**config.mk**
```make
export PLATFORM = ihp-sg13g2
export DESIGN_NAME = cpu_interrupt_sequencer
export DESIGN_NICKNAME = d
export VERILOG_FILES = /design/src/rtl/cpu65_pkg.sv /design/src/rtl/irq_prio_enc.sv /design/src/rtl/cpu_interrupt_sequencer.sv
export SDC_FILE = /design/constraint.sdc
export NUM_CORES = 1
export LEC_CHECK = 0
export BUFFER_PORTS_ARGS = -buffer_cell sg13g2_buf_2
export CELL_PAD_IN_SITES_DETAIL_PLACEMENT = 2
export CELL_PAD_IN_SITES_GLOBAL_PLACEMENT = 2
export CORE_MARGIN = 22
export CORE_UTILIZATION = 25
export DETAILED_ROUTE_END_ITERATION = 6
export PLACE_DENSITY_LB_ADDON = 0.15
export SLEW_MARGIN = 10
export SYNTH_ARGS = -nofsm -noshare
export SYNTH_HDL_FRONTEND = slang
export SYNTH_SLANG_ARGS = --single-unit
```
**constraint.sdc**
```tcl
create_clock -name PHI2 -period 2.8 [get_ports PHI2]
set_input_delay 0.42 -clock PHI2 [delete_from_list [all_inputs] [get_ports PHI2]]
set_output_delay 0.42 -clock PHI2 [all_outputs]
set_load 0.02 [all_outputs]
```
**src/rtl/cpu65_pkg.sv**
```systemverilog
// Shared definitions for the 65C02 interrupt/reset sequencer.
// Contents: sequencer state encoding, serviced-source kinds, push_sel byte
// encodings, the IRQ index width and the default 65C02 vector addresses.
package cpu65_pkg;

  typedef enum logic [2:0] {
    ST_RST,
    ST_IDLE,
    ST_PUSH_H,
    ST_PUSH_L,
    ST_PUSH_P,
    ST_VEC_LO,
    ST_VEC_HI,
    ST_DONE
  } seq_state_e;

  // Kind of event being serviced; the vector is derived from this on entry
  // to VEC_LO.
  typedef enum logic [1:0] {
    SRC_RST,
    SRC_NMI,
    SRC_BRK,
    SRC_IRQ
  } seq_src_e;

  localparam logic [1:0] PUSH_SEL_PCH = 2'b00;
  localparam logic [1:0] PUSH_SEL_PCL = 2'b01;
  localparam logic [1:0] PUSH_SEL_P   = 2'b10;

  localparam int IRQ_IDX_W = 3;

  localparam logic [15:0] DEF_NMI_VEC      = 16'hFFFA;
  localparam logic [15:0] DEF_RST_VEC      = 16'hFFFC;
  localparam logic [15:0] DEF_IRQ_VEC      = 16'hFFFE;
  localparam logic [15:0] DEF_EXT_VEC_BASE = 16'hFFF0;

endpackage

```
**src/rtl/irq_prio_enc.sv**
```systemverilog
// Priority encoder for the vectored IRQ lines.
// Ports:
//   req   in  N          active-high requests, bit 0 has the highest priority
//   valid out 1          at least one request is active
//   idx   out IRQ_IDX_W  index of the lowest-numbered active request (0 if none)
module irq_prio_enc
  import cpu65_pkg::*;
#(
  parameter int N = 4
) (
  input  logic [N-1:0]         req,
  output logic                 valid,
  output logic [IRQ_IDX_W-1:0] idx
);

  // Scanning from the top down lets the lowest active index overwrite the rest.
  always_comb begin
    valid = |req;
    idx   = '0;
    for (int i = N - 1; i >= 0; i--) begin
      if (req[i]) idx = IRQ_IDX_W'(i);
    end
  end

endmodule

```
**src/rtl/cpu_interrupt_sequencer.sv**
```systemverilog
// Interrupt/reset sequencer for the 65C02 core with NUM_IRQ vectored IRQs.
// At instruction boundaries it arbitrates pending NMI, BRK and the IRQ lines,
// then owns the bus for the stack push (PCH, PCL, P) and the two-byte vector
// fetch, finishing with a one-cycle PC load.
// Ports:
//   PHI2      in   clock, rising edge
//   RESB      in   synchronous active-low reset
//   NMIB      in   NMI, falling-edge sensitive
//   irq_n     in   NUM_IRQ active-low level IRQs, index 0 highest priority
//   i_flag    in   P.I (masks irq_n only)
//   boundary  in   last cycle of the current instruction
//   brk       in   BRK decoded, qualified by boundary
//   rdy       in   0 freezes the sequencer (NMI edge detection keeps running)
//   db_in     in   data bus read value
//   busy      out  sequencer owns the bus
//   push_en   out  stack write of the push_sel byte
//   push_sel  out  00=PCH 01=PCL 10=P
//   b_push    out  B bit of the pushed P
//   vpb_n     out  vector pull, active-low
//   vec_addr  out  vector fetch address
//   pc_load   out  load pc_val into PC
//   pc_val    out  fetched vector {hi, lo}
//   set_i     out  set P.I together with pc_load
//   clr_d     out  clear P.D together with pc_load
//   irq_src   out  serviced IRQ index, NUM_IRQ for NMI/BRK/reset
module cpu_interrupt_sequencer
  import cpu65_pkg::*;
#(
  parameter int                NUM_IRQ      = 4,
  parameter int                ADDR_W       = 16,
  parameter logic [ADDR_W-1:0] NMI_VEC      = ADDR_W'(DEF_NMI_VEC),
  parameter logic [ADDR_W-1:0] RST_VEC      = ADDR_W'(DEF_RST_VEC),
  parameter logic [ADDR_W-1:0] IRQ_VEC      = ADDR_W'(DEF_IRQ_VEC),
  parameter logic [ADDR_W-1:0] EXT_VEC_BASE = ADDR_W'(DEF_EXT_VEC_BASE)
) (
  input  logic                 PHI2,
  input  logic                 RESB,
  input  logic                 NMIB,
  input  logic [NUM_IRQ-1:0]   irq_n,
  input  logic                 i_flag,
  input  logic                 boundary,
  input  logic                 brk,
  input  logic                 rdy,
  input  logic [7:0]           db_in,
  output logic                 busy,
  output logic                 push_en,
  output logic [1:0]           push_sel,
  output logic                 b_push,
  output logic                 vpb_n,
  output logic [ADDR_W-1:0]    vec_addr,
  output logic                 pc_load,
  output logic [ADDR_W-1:0]    pc_val,
  output logic                 set_i,
  output logic                 clr_d,
  output logic [IRQ_IDX_W-1:0] irq_src
);

  if (NUM_IRQ < 1 || NUM_IRQ > 6) begin : g_bad_num_irq
    $error("cpu_interrupt_sequencer: NUM_IRQ must lie in 1..6");
  end

  localparam logic [IRQ_IDX_W-1:0] SRC_NONE_IDX = IRQ_IDX_W'(NUM_IRQ);

  seq_state_e               state_q, state_d;
  seq_src_e                 src_q, sel_src;
  logic                     brk_q;
  logic                     nmi_pend_q;
  logic                     nmib_q;
  logic [IRQ_IDX_W-1:0]     irq_src_q, sel_idx, enc_idx;
  logic                     enc_vld, sel_valid;
  logic                     nmi_fall;
  logic                     take_nmi;
  logic [ADDR_W-1:0]        vec_q, vec_sel;
  logic [7:0]               lo_q, hi_q;

  function automatic logic [ADDR_W-1:0] irq_vector(input logic [IRQ_IDX_W-1:0] k);
    if (k == '0) return IRQ_VEC;
    return EXT_VEC_BASE + ADDR_W'(2 * (int'(k) - 1));
  endfunction

  irq_prio_enc #(.N(NUM_IRQ)) u_prio (
    .req   (~irq_n),
    .valid (enc_vld),
    .idx   (enc_idx)
  );

  assign nmi_fall = nmib_q & ~NMIB;
  assign irq_src  = irq_src_q;

  // Source chosen at a boundary: NMI, then BRK, then unmasked IRQs.
  always_comb begin
    sel_valid = 1'b0;
    sel_src   = SRC_NMI;
    sel_idx   = SRC_NONE_IDX;
    if (nmi_pend_q) begin
      sel_valid = 1'b1;
    end else if (brk) begin
      sel_valid = 1'b1;
      sel_src   = SRC_BRK;
    end else if (!i_flag && enc_vld) begin
      sel_valid = 1'b1;
      sel_src   = SRC_IRQ;
      sel_idx   = enc_idx;
    end
  end

  // Vector resolution for the PUSH_P -> VEC_LO step. An NMI that became
  // pending during the pushes of a BRK/IRQ sequence takes over the vector.
  always_comb begin
    take_nmi = 1'b0;
    case (src_q)
      SRC_RST: vec_sel = RST_VEC;
      SRC_NMI: begin
        vec_sel  = NMI_VEC;
        take_nmi = 1'b1;
      end
      SRC_BRK: vec_sel = IRQ_VEC;
      default: vec_sel = irq_vector(irq_src_q);
    endcase
    if (nmi_pend_q && (src_q == SRC_BRK || src_q == SRC_IRQ)) begin
      vec_sel  = NMI_VEC;
      take_nmi = 1'b1;
    end
  end

  always_ff @(posedge PHI2) begin
    if (!RESB) begin
      state_q    <= ST_RST;
      nmi_pend_q <= 1'b0;
      nmib_q     <= 1'b1;
      src_q      <= SRC_RST;
      brk_q      <= 1'b0;
      irq_src_q  <= SRC_NONE_IDX;
    end else begin
      nmib_q <= NMIB;
      // A fresh falling edge wins over the clear so it is never lost.
      if (nmi_fall) begin
        nmi_pend_q <= 1'b1;
      end else if (rdy && state_q == ST_PUSH_P && take_nmi) begin
        nmi_pend_q <= 1'b0;
      end
      if (rdy) begin
        state_q <= state_d;
        if (state_q == ST_IDLE && boundary && sel_valid) begin
          src_q     <= sel_src;
          brk_q     <= (sel_src == SRC_BRK);
          irq_src_q <= sel_idx;
        end
        if (state_q == ST_PUSH_P && take_nmi) begin
          irq_src_q <= SRC_NONE_IDX;
        end
      end
    end
  end

  // Vector and fetched bytes are pure data and need no reset.
  always_ff @(posedge PHI2) begin
    if (rdy) begin
      if (state_q == ST_PUSH_P) vec_q <= vec_sel;
      if (state_q == ST_VEC_LO) lo_q  <= db_in;
      if (state_q == ST_VEC_HI) hi_q  <= db_in;
    end
  end

  always_comb begin
    state_d  = state_q;
    busy     = 1'b1;
    push_en  = 1'b0;
    push_sel = PUSH_SEL_PCH;
    b_push   = 1'b0;
    vpb_n    = 1'b1;
    vec_addr = '0;
    pc_load  = 1'b0;
    pc_val   = '0;
    set_i    = 1'b0;
    clr_d    = 1'b0;
    case (state_q)
      ST_RST: begin
        if (rdy) state_d = ST_PUSH_H;
      end
      ST_IDLE: begin
        busy = 1'b0;
        if (rdy && boundary && sel_valid) state_d = ST_PUSH_H;
      end
      ST_PUSH_H: begin
        push_en  = (src_q != SRC_RST);
        push_sel = PUSH_SEL_PCH;
        b_push   = brk_q;
        if (rdy) state_d = ST_PUSH_L;
      end
      ST_PUSH_L: begin
        push_en  = (src_q != SRC_RST);
        push_sel = PUSH_SEL_PCL;
        b_push   = brk_q;
        if (rdy) state_d = ST_PUSH_P;
      end
      ST_PUSH_P: begin
        push_en  = (src_q != SRC_RST);
        push_sel = PUSH_SEL_P;
        b_push   = brk_q;
        if (rdy) state_d = ST_VEC_LO;
      end
      ST_VEC_LO: begin
        vpb_n    = 1'b0;
        vec_addr = vec_q;
        b_push   = brk_q;
        if (rdy) state_d = ST_VEC_HI;
      end
      ST_VEC_HI: begin
        vpb_n    = 1'b0;
        vec_addr = vec_q + ADDR_W'(1);
        b_push   = brk_q;
        if (rdy) state_d = ST_DONE;
      end
      ST_DONE: begin
        pc_load = 1'b1;
        pc_val  = ADDR_W'({hi_q, lo_q});
        set_i   = 1'b1;
        clr_d   = 1'b1;
        b_push  = brk_q;
        if (rdy) state_d = ST_IDLE;
      end
      default: state_d = ST_RST;
    endcase
  end

endmodule

```
# Word-level counts from Yosys, hierarchy flattened
# Index checks and enable logic that the tools add are counted.
# classes
add_sub_neg	3
eq_ne	12
mux	34
bitwise	3
reduce_logical	28
# op_table
cell	n
$mux W16	3
$pmux W16 S3	1
$pmux W16 S2	1
$pmux W3 S8	1
$mux W3	6
$add A16 B1 Y16 const B	1
$mux W1	14
$mux W2	7
$eq A3 B3 Y1 const B	4
$reduce_and A2 Y1	6
$logic_and A1 B1 Y1	9
$add A5 B5 Y6 const A	1
$eq A2 B2 Y1 const B	3
$eq A3 B2 Y1 const B	2
$logic_not A3 Y1	2
$reduce_bool A2 Y1	3
$reduce_or A3 Y1	2
$reduce_or A6 Y1	1
$not A4 Y4	1
$pmux W2 S2	1
$reduce_or A4 Y1	1
$sub A3 B1 Y4 const B	1
$eq A3 B1 Y1 const B	1
$eq A2 B1 Y1 const B	1
other kinds (7)	7
# totals
register_bits	43
input_bits	19
output_inout_bits	44
word_cells	89

# Longest topological paths before layout
# Gate-level depths: netlist of run 1.
# depth
ltp_word	10
ltp_mapped	6

# By module
# Synthesis of run 1 repeated with hierarchy kept, for this count alone.
# hier_totals
cells_unflattened	177
hier_area_um2	2997.3
# modules_own_cells
mod	instances	cells_each	area_each_um2
cpu_interrupt_sequencer	1	169	2921.1
irq_prio_enc	1	8	76.2

# Worst setup path after synthesis of run 1
# OpenSTA, ideal clock, no wires.
# synth_timing
path_kind	reg-to-output
start	reg state_q[1]
end	out vec_addr[1]
arrival_time_ps	891
required_time_ps	2380
path_slack_ps	1489
stages_incl_launch_ff	5
path_buffers	1
cell_sequence	dfrbpq_1 buf_1 xor2_1 and2_1 and2_1
# synth_between
elab_chain_len	2
word_cells_on_any_way	3
classes_between	eq/ne (2); mux (1)
# synth_rtl
item	line_no	text
start: declaration	cpu_interrupt_sequencer.sv:64	seq_state_e state_q, state_d;
start signal: assignment	cpu_interrupt_sequencer.sv:143	state_q <= state_d;
$eq A3 B3 Y1	cpu_interrupt_sequencer.sv:177	case (state_q)
$pmux W16 S2 (*)	cpu_interrupt_sequencer.sv:177	
end: declaration	cpu_interrupt_sequencer.sv:50	output logic [ADDR_W-1:0] vec_addr,
# Every way passes the cells marked *; elsewhere a longest branch is shown, timed or not.

# Worst setup path after layout of run 1
# layout_timing
start	reg state_q[2]
end	out vec_addr[7]
# Same word-level chain as after synthesis.

==> results of run 1 <==
metrics by stage:
step                hold WS (ns)  area [um2]
floorplan                  0.281        3330
global placement           0.294        3680
detailed placement         0.298        3680
CTS                        0.310        3820
global route               0.335        3820
finish                     0.309        3820
state kept, by name, indices dropped and copies added (netlist names):
register    cells
nmi_pend_q      1
lo_q            8
src_q           2
irq_src         3
hi_q            8
vec_q           3
state_q         3
brk_q           1
nmib_q          1
logic make-up (layout without fill, tap and decap cells):
| logic type | Yosys count | in the layout | synth area share (%) |
|---|---|---|---|
| buffers and inverters | 32 | 90 | 10.3 |
| and+or+nand+nor | 66 | 66 | 20.1 |
| other | 1 | 30 | 0.233 |
| DFF | 30 | 30 | 47.1 |
| muxes | 23 | 23 | 13.5 |
| AOI/OAI and AO/OA | 20 | 20 | 6.86 |
| xor gates and xnor gates | 4 | 4 | 1.86 |
power groups by stage:
stage	sequential, mW	clock (mW)	combinational, mW
global placement	0.633	0	0.0669
floorplan	0.629	0	0.0513
detailed placement	0.633	0	0.0675
finish	0.626	0.225	0.0669
CTS	0.627	0.236	0.0682
global route	0.628	0.257	0.0758
how the worst max path moves through the flow:
stage | from | to | slack (ns)
6_report | state_q[2]$_SDFFE_PN0P_ | vec_addr[7] | 1.20
5_1_grt | state_q[1]$_SDFFE_PN0P_ | pc_val[6] | 1.03
4_1_cts | state_q[2]$_SDFFE_PN0P_ | vec_addr[10] | 1.14
3_5_place_dp | irq_n[0] | irq_src[1]$_SDFFE_PN0P_ | 1.36
3_3_place_gp | irq_n[0] | irq_src[1]$_SDFFE_PN0P_ | 1.35
2_1_floorplan | state_q[1]$_SDFFE_PN0P_ | vec_addr[1] | 1.49
area by class of cell:
cell class                 instances  share of cell area [%]
multi-input combinational        113                    34.6
inverter                           9                    1.28
sequential                        30                    38.5
clock buffer                       9                    3.42
clock inverter                     2                   0.285
timing repair buffer              70                    16.2
tie                               30                    5.70
per-layer routing:
metal / GRT usage [%] / part of all wire, % / vias up
Metal4: 0 / 0 / 0
Metal5: 0 / 0 / -
Metal1: - / - / 742
Metal3: 6.97 / 47 / 0
Metal2: 9.81 / 53 / 555
cells in the final DEF, fill, tap and decap left out, drive strengths merged:
| master | instances |
|---|---|
| buf | 79 |
| dfrbpq | 30 |
| tiehi | 30 |
| and2 | 26 |
| mux2 | 23 |
| inv | 11 |
| nand2 | 8 |
| a21oi | 8 |
| and3 | 7 |
| nor2 | 5 |
| nor2b | 5 |
| nand2b | 4 |
| xor2 | 3 |
| a21o | 3 |
| a22oi | 3 |
| nand3 | 3 |
| a221oi | 3 |
| o21ai | 3 |
| or2 | 3 |
| nor4 | 2 |
| nand4 | 1 |
| or3 | 1 |
| xnor2 | 1 |
| nand3b | 1 |
critical path, stage by stage, from the launching register on:
cell and delay, ns:
dfrbpq_1 0.18, buf_1 0.18, and2_1 0.15, buf_1 0.15, buf_1 0.17, buf_2 0.14
==> impl_metrics.toml, run 1 <==
[status]
status = "complete, no violations"

[min_path]
worst_hold_path_type = "flop to flop"
hold_path_depth = 2
hp-start = "nmib_q$_SDFF_PN1_"
whs_endpoint = "nmi_pend_q$_SDFFE_PN0P_"

[layout]
seq_area_um2 = 1470
final_nets = 282
multi_input_area_um2 = 1320
area_delta_synth_final_pct = 22.4
diodes = 0
fin_cells = 263
fillers = 887
final_core_util_pct = 31.3
final_layout_size_suffix_gt1_share_pct = 29.7

[power]
switching_power_mw = 0.150
p_seq_share_pct = 68.2
p_leak_nw = 529
totalPowerFinal_mw = 0.918
powerDensity_nw_per_um2 = 240
p_int_mw = 0.768
p_sw_share_pct = 16.3
power_frac_clock_pct = 24.5
p_comb_share_pct = 7.3
ir_drop_mv = 1.50

[sta]
worstMarginPinSlew_ns = 0.254
maxSlewHeadroom_pct = 89.9
post-route-min-period_ns = 1.60
finalSetupTns_ns = 0
fin_ws_ns = 1.20
hold_viol_final = 0
drv_slew = 0
drv_fanout = 0
period_share_pct = 57.3
rsz0062_at_grt = "false"
finClkSkew_ns = 0.00446
max_freq_ghz = 0.623
final-setup-viol-count = 0

[detailed_routing]
drt_wl_total_um = 6940
vias_per_cell = 4.93
vias = 1297
drc = 0
first_pass_iters = 2
first_iter_violations = 34
wl_metal2_um = 3710
drtAntennaViolNets = 0
metal4WireLength_um = 0
wire_per_inst_um = 26.4
dr_wl_metal3_um = 3230

[global_routing]
grt_use_total_pct = 4.11
first_global_vias = 1569
gr-total-overflow = 0
grt_pass1_wl_um = 10700
antenna_found_initial = 0
grt_max_degree = 9

[placement]
place_ws_ns = 1.36
routabilityCongestion = 0.519
port_buffers = 62
dp_hpwl_um = 5650
dp_cells = 252

[floorplanning]
die_x_um = 156
dieHeight_um = 156
boundaryPins = 63
taps = 0
rows = 29
core_area_um2 = 12200
start_util_pct = 25.6
die-area_um2 = 24300

[setup_path]
critPathLaunchType = "flop"
critPathMaxFanout = 8
r2r-end = "irq_src[1]$_SDFFE_PN0P_"
critPathKind = "flop to output pin"
reg2reg_slack_ns = 1.54
reg2reg_depth = 5
required_ns = 2.38
crit_arrival_ns = 1.18
endpoint_kind = "output pin"
r2r_start = "state_q[2]$_SDFFE_PN0P_"

[synthesis]
ys_warn_count = 1
avgSynthCellArea_um2 = 17.7
ys_seq_area_share_pct = 47.1
yosys-top-cells-count = "dfrbpq_1 (30), and2_1 (26), mux2_1 (20), buf_1 (15), inv_1 (9)"
synth_top_area_cell = "dfrbpq_1"
yosys.cell_count.top_type = "dfrbpq_1"
synth_top_area_share_pct = 47.1
synth_cells = 176
ys.flop_type = "dfrbpq_1"
synth_area_um2 = 3120
ys_top_cells_by_area = "dfrbpq_1 (47%), mux2_1 (12%), and2_1 (7.6%)"
ys_ff_latch = 30
ys_types = 31

[clocking]
clk-insertion-delay-late_ns = 0.22
clk_pin_slew_worst_paths_ns = 0.04
postCtsHoldBufs = 0
htreeDepth = 3
cts_tree = "built"
cts_buffer_depth = 2
postCtsSetupBuffers = 0
cts_buffers = 9
cts_sinks = 30
cts_resized = 0
cts_root_buffer = "buf_4"

[run]
cap_violations = 0
(Power assumes the default switching activity.)
==> inputs of run 2 (changes only) <==
clock period = 1.5 ns   (was 2.8 ns; I/O delays follow)
==> run 2 against run 1 <==
Routed wire length rose by 0.10%. Global-route usage barely moved. Critical path type unchanged. Largest power group unchanged. First-iteration DRC count fell by 24%. Largest cell class unchanged. Critical path depth did not move. Core utilization barely moved. Final cell count did not move. Non-clock buffer count did not move. Register-to-register slack got worse by 1.2 ns. Count of clock-buffer cells in the layout did not move.
==> impl_metrics.toml, run 2 (synthesis gave the netlist of run 1 again) <==
[status]
status = "complete, no violations"

[setup_path]
r2r-end = "irq_src[1]$_SDFFE_PN0P_"
crit_arrival_ns = 1.09
required_ns = 1.27
crit_buf_inv = 3
cpMostUsedCell = "buf_2"
endpoint_kind = "output pin"
path_cells = "xor2_1 -> and2_2 -> buf_1 -> buf_2 -> buf_2"
crit_family = "buffers and inverters"
r2r_start = "state_q[1]$_SDFFE_PN0P_"
critPathKind = "flop to output pin"
slowest_stage = "dfrbpq_1"
reg2reg_slack_ns = 0.33
critPathMaxFanout = 8
slowest_delay_ns = 0.24
reg2reg_depth = 5
critPathLaunchType = "flop"

[floorplanning]
core_area_um2 = 12200
taps = 0
boundaryPins = 63
rows = 29
start_util_pct = 25.6
die_x_um = 156
die-area_um2 = 24300
dieHeight_um = 156

[detailed_routing]
drt_wl_total_um = 6950
drc = 0
drtAntennaViolNets = 0
vias_per_cell = 5.10
first_iter_violations = 26
vias = 1341
wire_per_inst_um = 26.4
first_pass_iters = 4

[sta]
rsz0062_at_grt = "false"
fin_ws_ns = 0.181
worstMarginPinSlew_ns = 0.276
hold_viol_final = 0
maxSlewHeadroom_pct = 89.0
finClkSkew_ns = 0.00495
final-setup-viol-count = 0
drv_slew = 0
finalSetupTns_ns = 0
post-route-min-period_ns = 1.32
max_freq_ghz = 0.758
period_share_pct = 87.9
drv_fanout = 0

[clocking]
htreeDepth = 3
clk-insertion-delay-late_ns = 0.22
cts_tree = "built"
cts_sinks = 30
cts_buffers = 9
cts_buffer_depth = 2
clk_pin_slew_worst_paths_ns = 0.04
postCtsHoldBufs = 0
cts_root_buffer = "buf_4"

[placement]
port_buffers = 62
dp_hpwl_um = 5730
routabilityCongestion = 0.516
place_ws_ns = 0.259

[layout]
fillers = 898
seq_area_um2 = 1470
final_common_cell = "buf_2"
diodes = 0
multi_input_area_um2 = 1320
final_nets = 282
area_delta_synth_final_pct = 22.5
final_layout_size_suffix_gt1_share_pct = 30.4
mostFrequentLayoutCells = "buf_2 (63), dfrbpq_1 (30), tiehi (30)"
reg_top3 = "hi_q x8, lo_q x8"

[power]
p_leak_nw = 527
ir_drop_mv = 2.42
powerDensity_nw_per_um2 = 448

[global_routing]
grt_use_total_pct = 4.13
gr-total-overflow = 0
first_global_vias = 1564
antenna_found_initial = 0
grt_max_degree = 9
grt_pass1_wl_um = 10600

[min_path]
hp-start = "NMIB"
worst_hold_path_type = "input port to flop"
hold_path_depth = 3
whs_endpoint = "nmib_q$_SDFF_PN1_"

[run]
cap_violations = 0
-- run 2: cell count changes in the layout (fill, tap and decap cells not counted) --
cell,delta
buf_2,+1
and2_1,-1
buf_1,-1
and2_2,+1
-- run 2: timing repair --
action,CTS,global route
setup buffers,0,0
endpoints found under the setup margin,0,8
gates resized for setup,0,2
endpoints found under the hold margin,0,0
-- run 2: where the power goes --
part | internal (mW) | total [mW] | switching (mW)
clock | 0.223 | 0.420 | 0.196
sequential | 1.15 | 1.17 | 0.0207
combinational | 0.0613 | 0.123 | 0.0618
-- run 2: layer usage --
metal	part of all wire [%]	routed length (um)	track usage, %
Metal3	47	3300	7.19
Metal2	53	3650	9.58
Metal4	0.029	2	0
Metal5	0	0	0
-- run 2: final cells by class --
type / count / area share (%)
clock buffers: 9 / 3.42
clock inverters: 2 / 0.285
inverters: 9 / 1.28
multi-input cells: 113 / 34.6
flip-flops and latches: 30 / 38.4
tie cells: 30 / 5.70
repair buffers: 70 / 16.3
-- run 2: worst max-delay path by stage --
stage,from,end,cells after the start
6_report,state_q[0]$_SDFFE_PN0P_,vec_addr[7],5
5_1_grt,state_q[0]$_SDFFE_PN0P_,vec_addr[7],5
4_1_cts,state_q[0]$_SDFFE_PN0P_,vec_addr[7],5
3_5_place_dp,irq_n[0],irq_src[1]$_SDFFE_PN0P_,5
3_3_place_gp,irq_n[0],irq_src[2]$_SDFFE_PN1P_,5
2_1_floorplan,state_q[1]$_SDFFE_PN0P_,vec_addr[1],4
-- run 2: worst min-delay path, delay by kind of cell --
| kind | cells | cell delay (ns) |
|---|---|---|
| simple gates | 1 | 0.03 |
| buf+inv | 2 | 0.09 |
-- run 2: metrics by stage --
stage                     cell area, um2  hold slack, ns  total power [mW]  instances  util (%)
after detailed placement            3680           0.304              1.31        252      30.1
after global placement              3680           0.293              1.31        252      30.1
after CTS                           3820           0.169              1.74        263      31.3
after global routing                3820           0.168              1.80        263      31.3
final                               3820           0.186              1.71        263      31.3
after floorplan                     3330           0.281              1.27        205         -
==> inputs of run 3 (changes only) <==
CELL_PAD_IN_SITES_DETAIL_PLACEMENT = 0   (was 2)
==> run 3 against run 2 <==
Die area unchanged. Fmax down 0.86%. Routed wire length down 6.6%. Clock power about the same. Worst hold slack worse by 0.012 ns. Combinational power about the same. Flip-flop and latch count unchanged. Sequential share of layout area about the same. Via count up 0.45%. Largest cell class unchanged. Largest power group unchanged.
==> impl_metrics.toml, run 3 (synthesis gave the netlist of run 1 again) <==
[global_routing]
gr-total-overflow = 0
grt_use_total_pct = 3.80
antenna_found_initial = 0
grt_max_degree = 9
grt_pass1_wl_um = 9710
first_global_vias = 1469

[placement]
dp_cells = 252
routabilityCongestion = 0.516
dp_hpwl_um = 5320
place_ws_ns = 0.282
place_area_um2 = 3680
port_buffers = 62

[detailed_routing]
metal4WireLength_um = 31
wl_metal2_um = 3340
vias_per_cell = 5.12
drtAntennaViolNets = 0
vias = 1347
drc = 0
first_pass_iters = 4
first_iter_violations = 32
wire_per_inst_um = 24.7
drt_wl_total_um = 6490
dr_wl_metal3_um = 3120

[sta]
post-route-min-period_ns = 1.33
hold_viol_final = 0
rsz0062_at_grt = "false"
final-setup-viol-count = 0
max_freq_ghz = 0.752
finalSetupTns_ns = 0
whs_ns = 0.174
fin_ws_ns = 0.169
period_share_pct = 88.7
worstMarginPinSlew_ns = 0.268
maxSlewHeadroom_pct = 89.3
drv_slew = 0
finClkSkew_ns = 0.00335
drv_fanout = 0

[run]
cap_violations = 0

[floorplanning]
die_x_um = 156
rows = 29
start_util_pct = 25.6
dieHeight_um = 156
core_area_um2 = 12200
boundaryPins = 63
die-area_um2 = 24300
taps = 0

[layout]
diodes = 0
final_core_util_pct = 31.3
final_nets = 282
stdcell_area_um2 = 3820
final_common_cell = "buf_2"
mostFrequentLayoutCells = "buf_2 (63), dfrbpq_1 (30), tiehi (30)"
final_layout_size_suffix_gt1_share_pct = 30.0
fin_cells = 263
seq_area_um2 = 1470
reg_top3 = "hi_q x8, lo_q x8"
multi_input_area_um2 = 1320
fillers = 846
area_delta_synth_final_pct = 22.4

[power]
totalPowerFinal_mw = 1.71
p_leak_nw = 536
powerDensity_nw_per_um2 = 448
ir_drop_mv = 3.98

[clocking]
clk-insertion-delay-late_ns = 0.22
cts_resized = 0
htreeDepth = 3
cts_root_buffer = "buf_4"
postCtsHoldBufs = 0
cts_sinks = 30
postCtsSetupBuffers = 0
cts_buffers = 9
cts_buffer_depth = 2
cts_tree = "built"
clk_pin_slew_worst_paths_ns = 0.04

[setup_path]
reg2reg_depth = 5
critPathKind = "flop to output pin"
required_ns = 1.27
endpoint_kind = "output pin"
critPathLaunchType = "flop"
reg2reg_slack_ns = 0.33
critPathMaxFanout = 8
r2r_start = "state_q[1]$_SDFFE_PN0P_"
crit_arrival_ns = 1.11
r2r-end = "irq_src[2]$_SDFFE_PN1P_"

[min_path]
hold_path_depth = 3
hp-start = "NMIB"
whs_endpoint = "nmib_q$_SDFF_PN1_"
worst_hold_path_type = "input port to flop"

[status]
status = "complete, no violations"
-- run 3: cell count changes in the layout (fill, tap and decap cells not counted) --
cell,delta
and2_1,+1
and2_2,-1
-- run 3: routing by layer --
metal / up-vias / GRT usage, % / share of wire (%)
Metal1: 742 / - / -
Metal3: 8 / 6.61 / 48
Metal2: 597 / 8.83 / 51
Metal4: 0 / 0 / 0.48
Metal5: - / 0 / 0
-- run 3: area by class of cell --
cell class / instances / share of cell area, %
Multi-Input combinational cell: 113 / 34.6
Timing Repair Buffer: 70 / 16.3
Tie cell: 30 / 5.70
Sequential cell: 30 / 38.5
Inverter: 9 / 1.28
Clock inverter: 2 / 0.285
Clock buffer: 9 / 3.42
-- run 3: how the worst max path moves through the flow --
stage	slack, ns	cells after the start	endpoint	startpoint
after floorplan	0.38	4	vec_addr[1]	state_q[1]$_SDFFE_PN0P_
after global placement	0.30	5	irq_src[2]$_SDFFE_PN1P_	irq_n[0]
after detailed placement	0.28	5	irq_src[2]$_SDFFE_PN1P_	irq_n[0]
after CTS	0.1	5	vec_addr[14]	state_q[0]$_SDFFE_PN0P_
after global routing	0.03	5	vec_addr[14]	state_q[1]$_SDFFE_PN0P_
final	0.17	5	vec_addr[14]	state_q[0]$_SDFFE_PN0P_
-- run 3: power breakdown --
part / internal [mW] / switching (mW)
registers: 1.15 / 0.0202
logic: 0.0612 / 0.0607
clock network: 0.223 / 0.196
total: 1.43 / 0.277
-- run 3: critical path: stages (launching register included) --
cell      delay, ns
dfrbpq_1       0.23
xor2_1         0.12
and2_1         0.16
buf_1          0.13
buf_2          0.12
buf_2          0.11
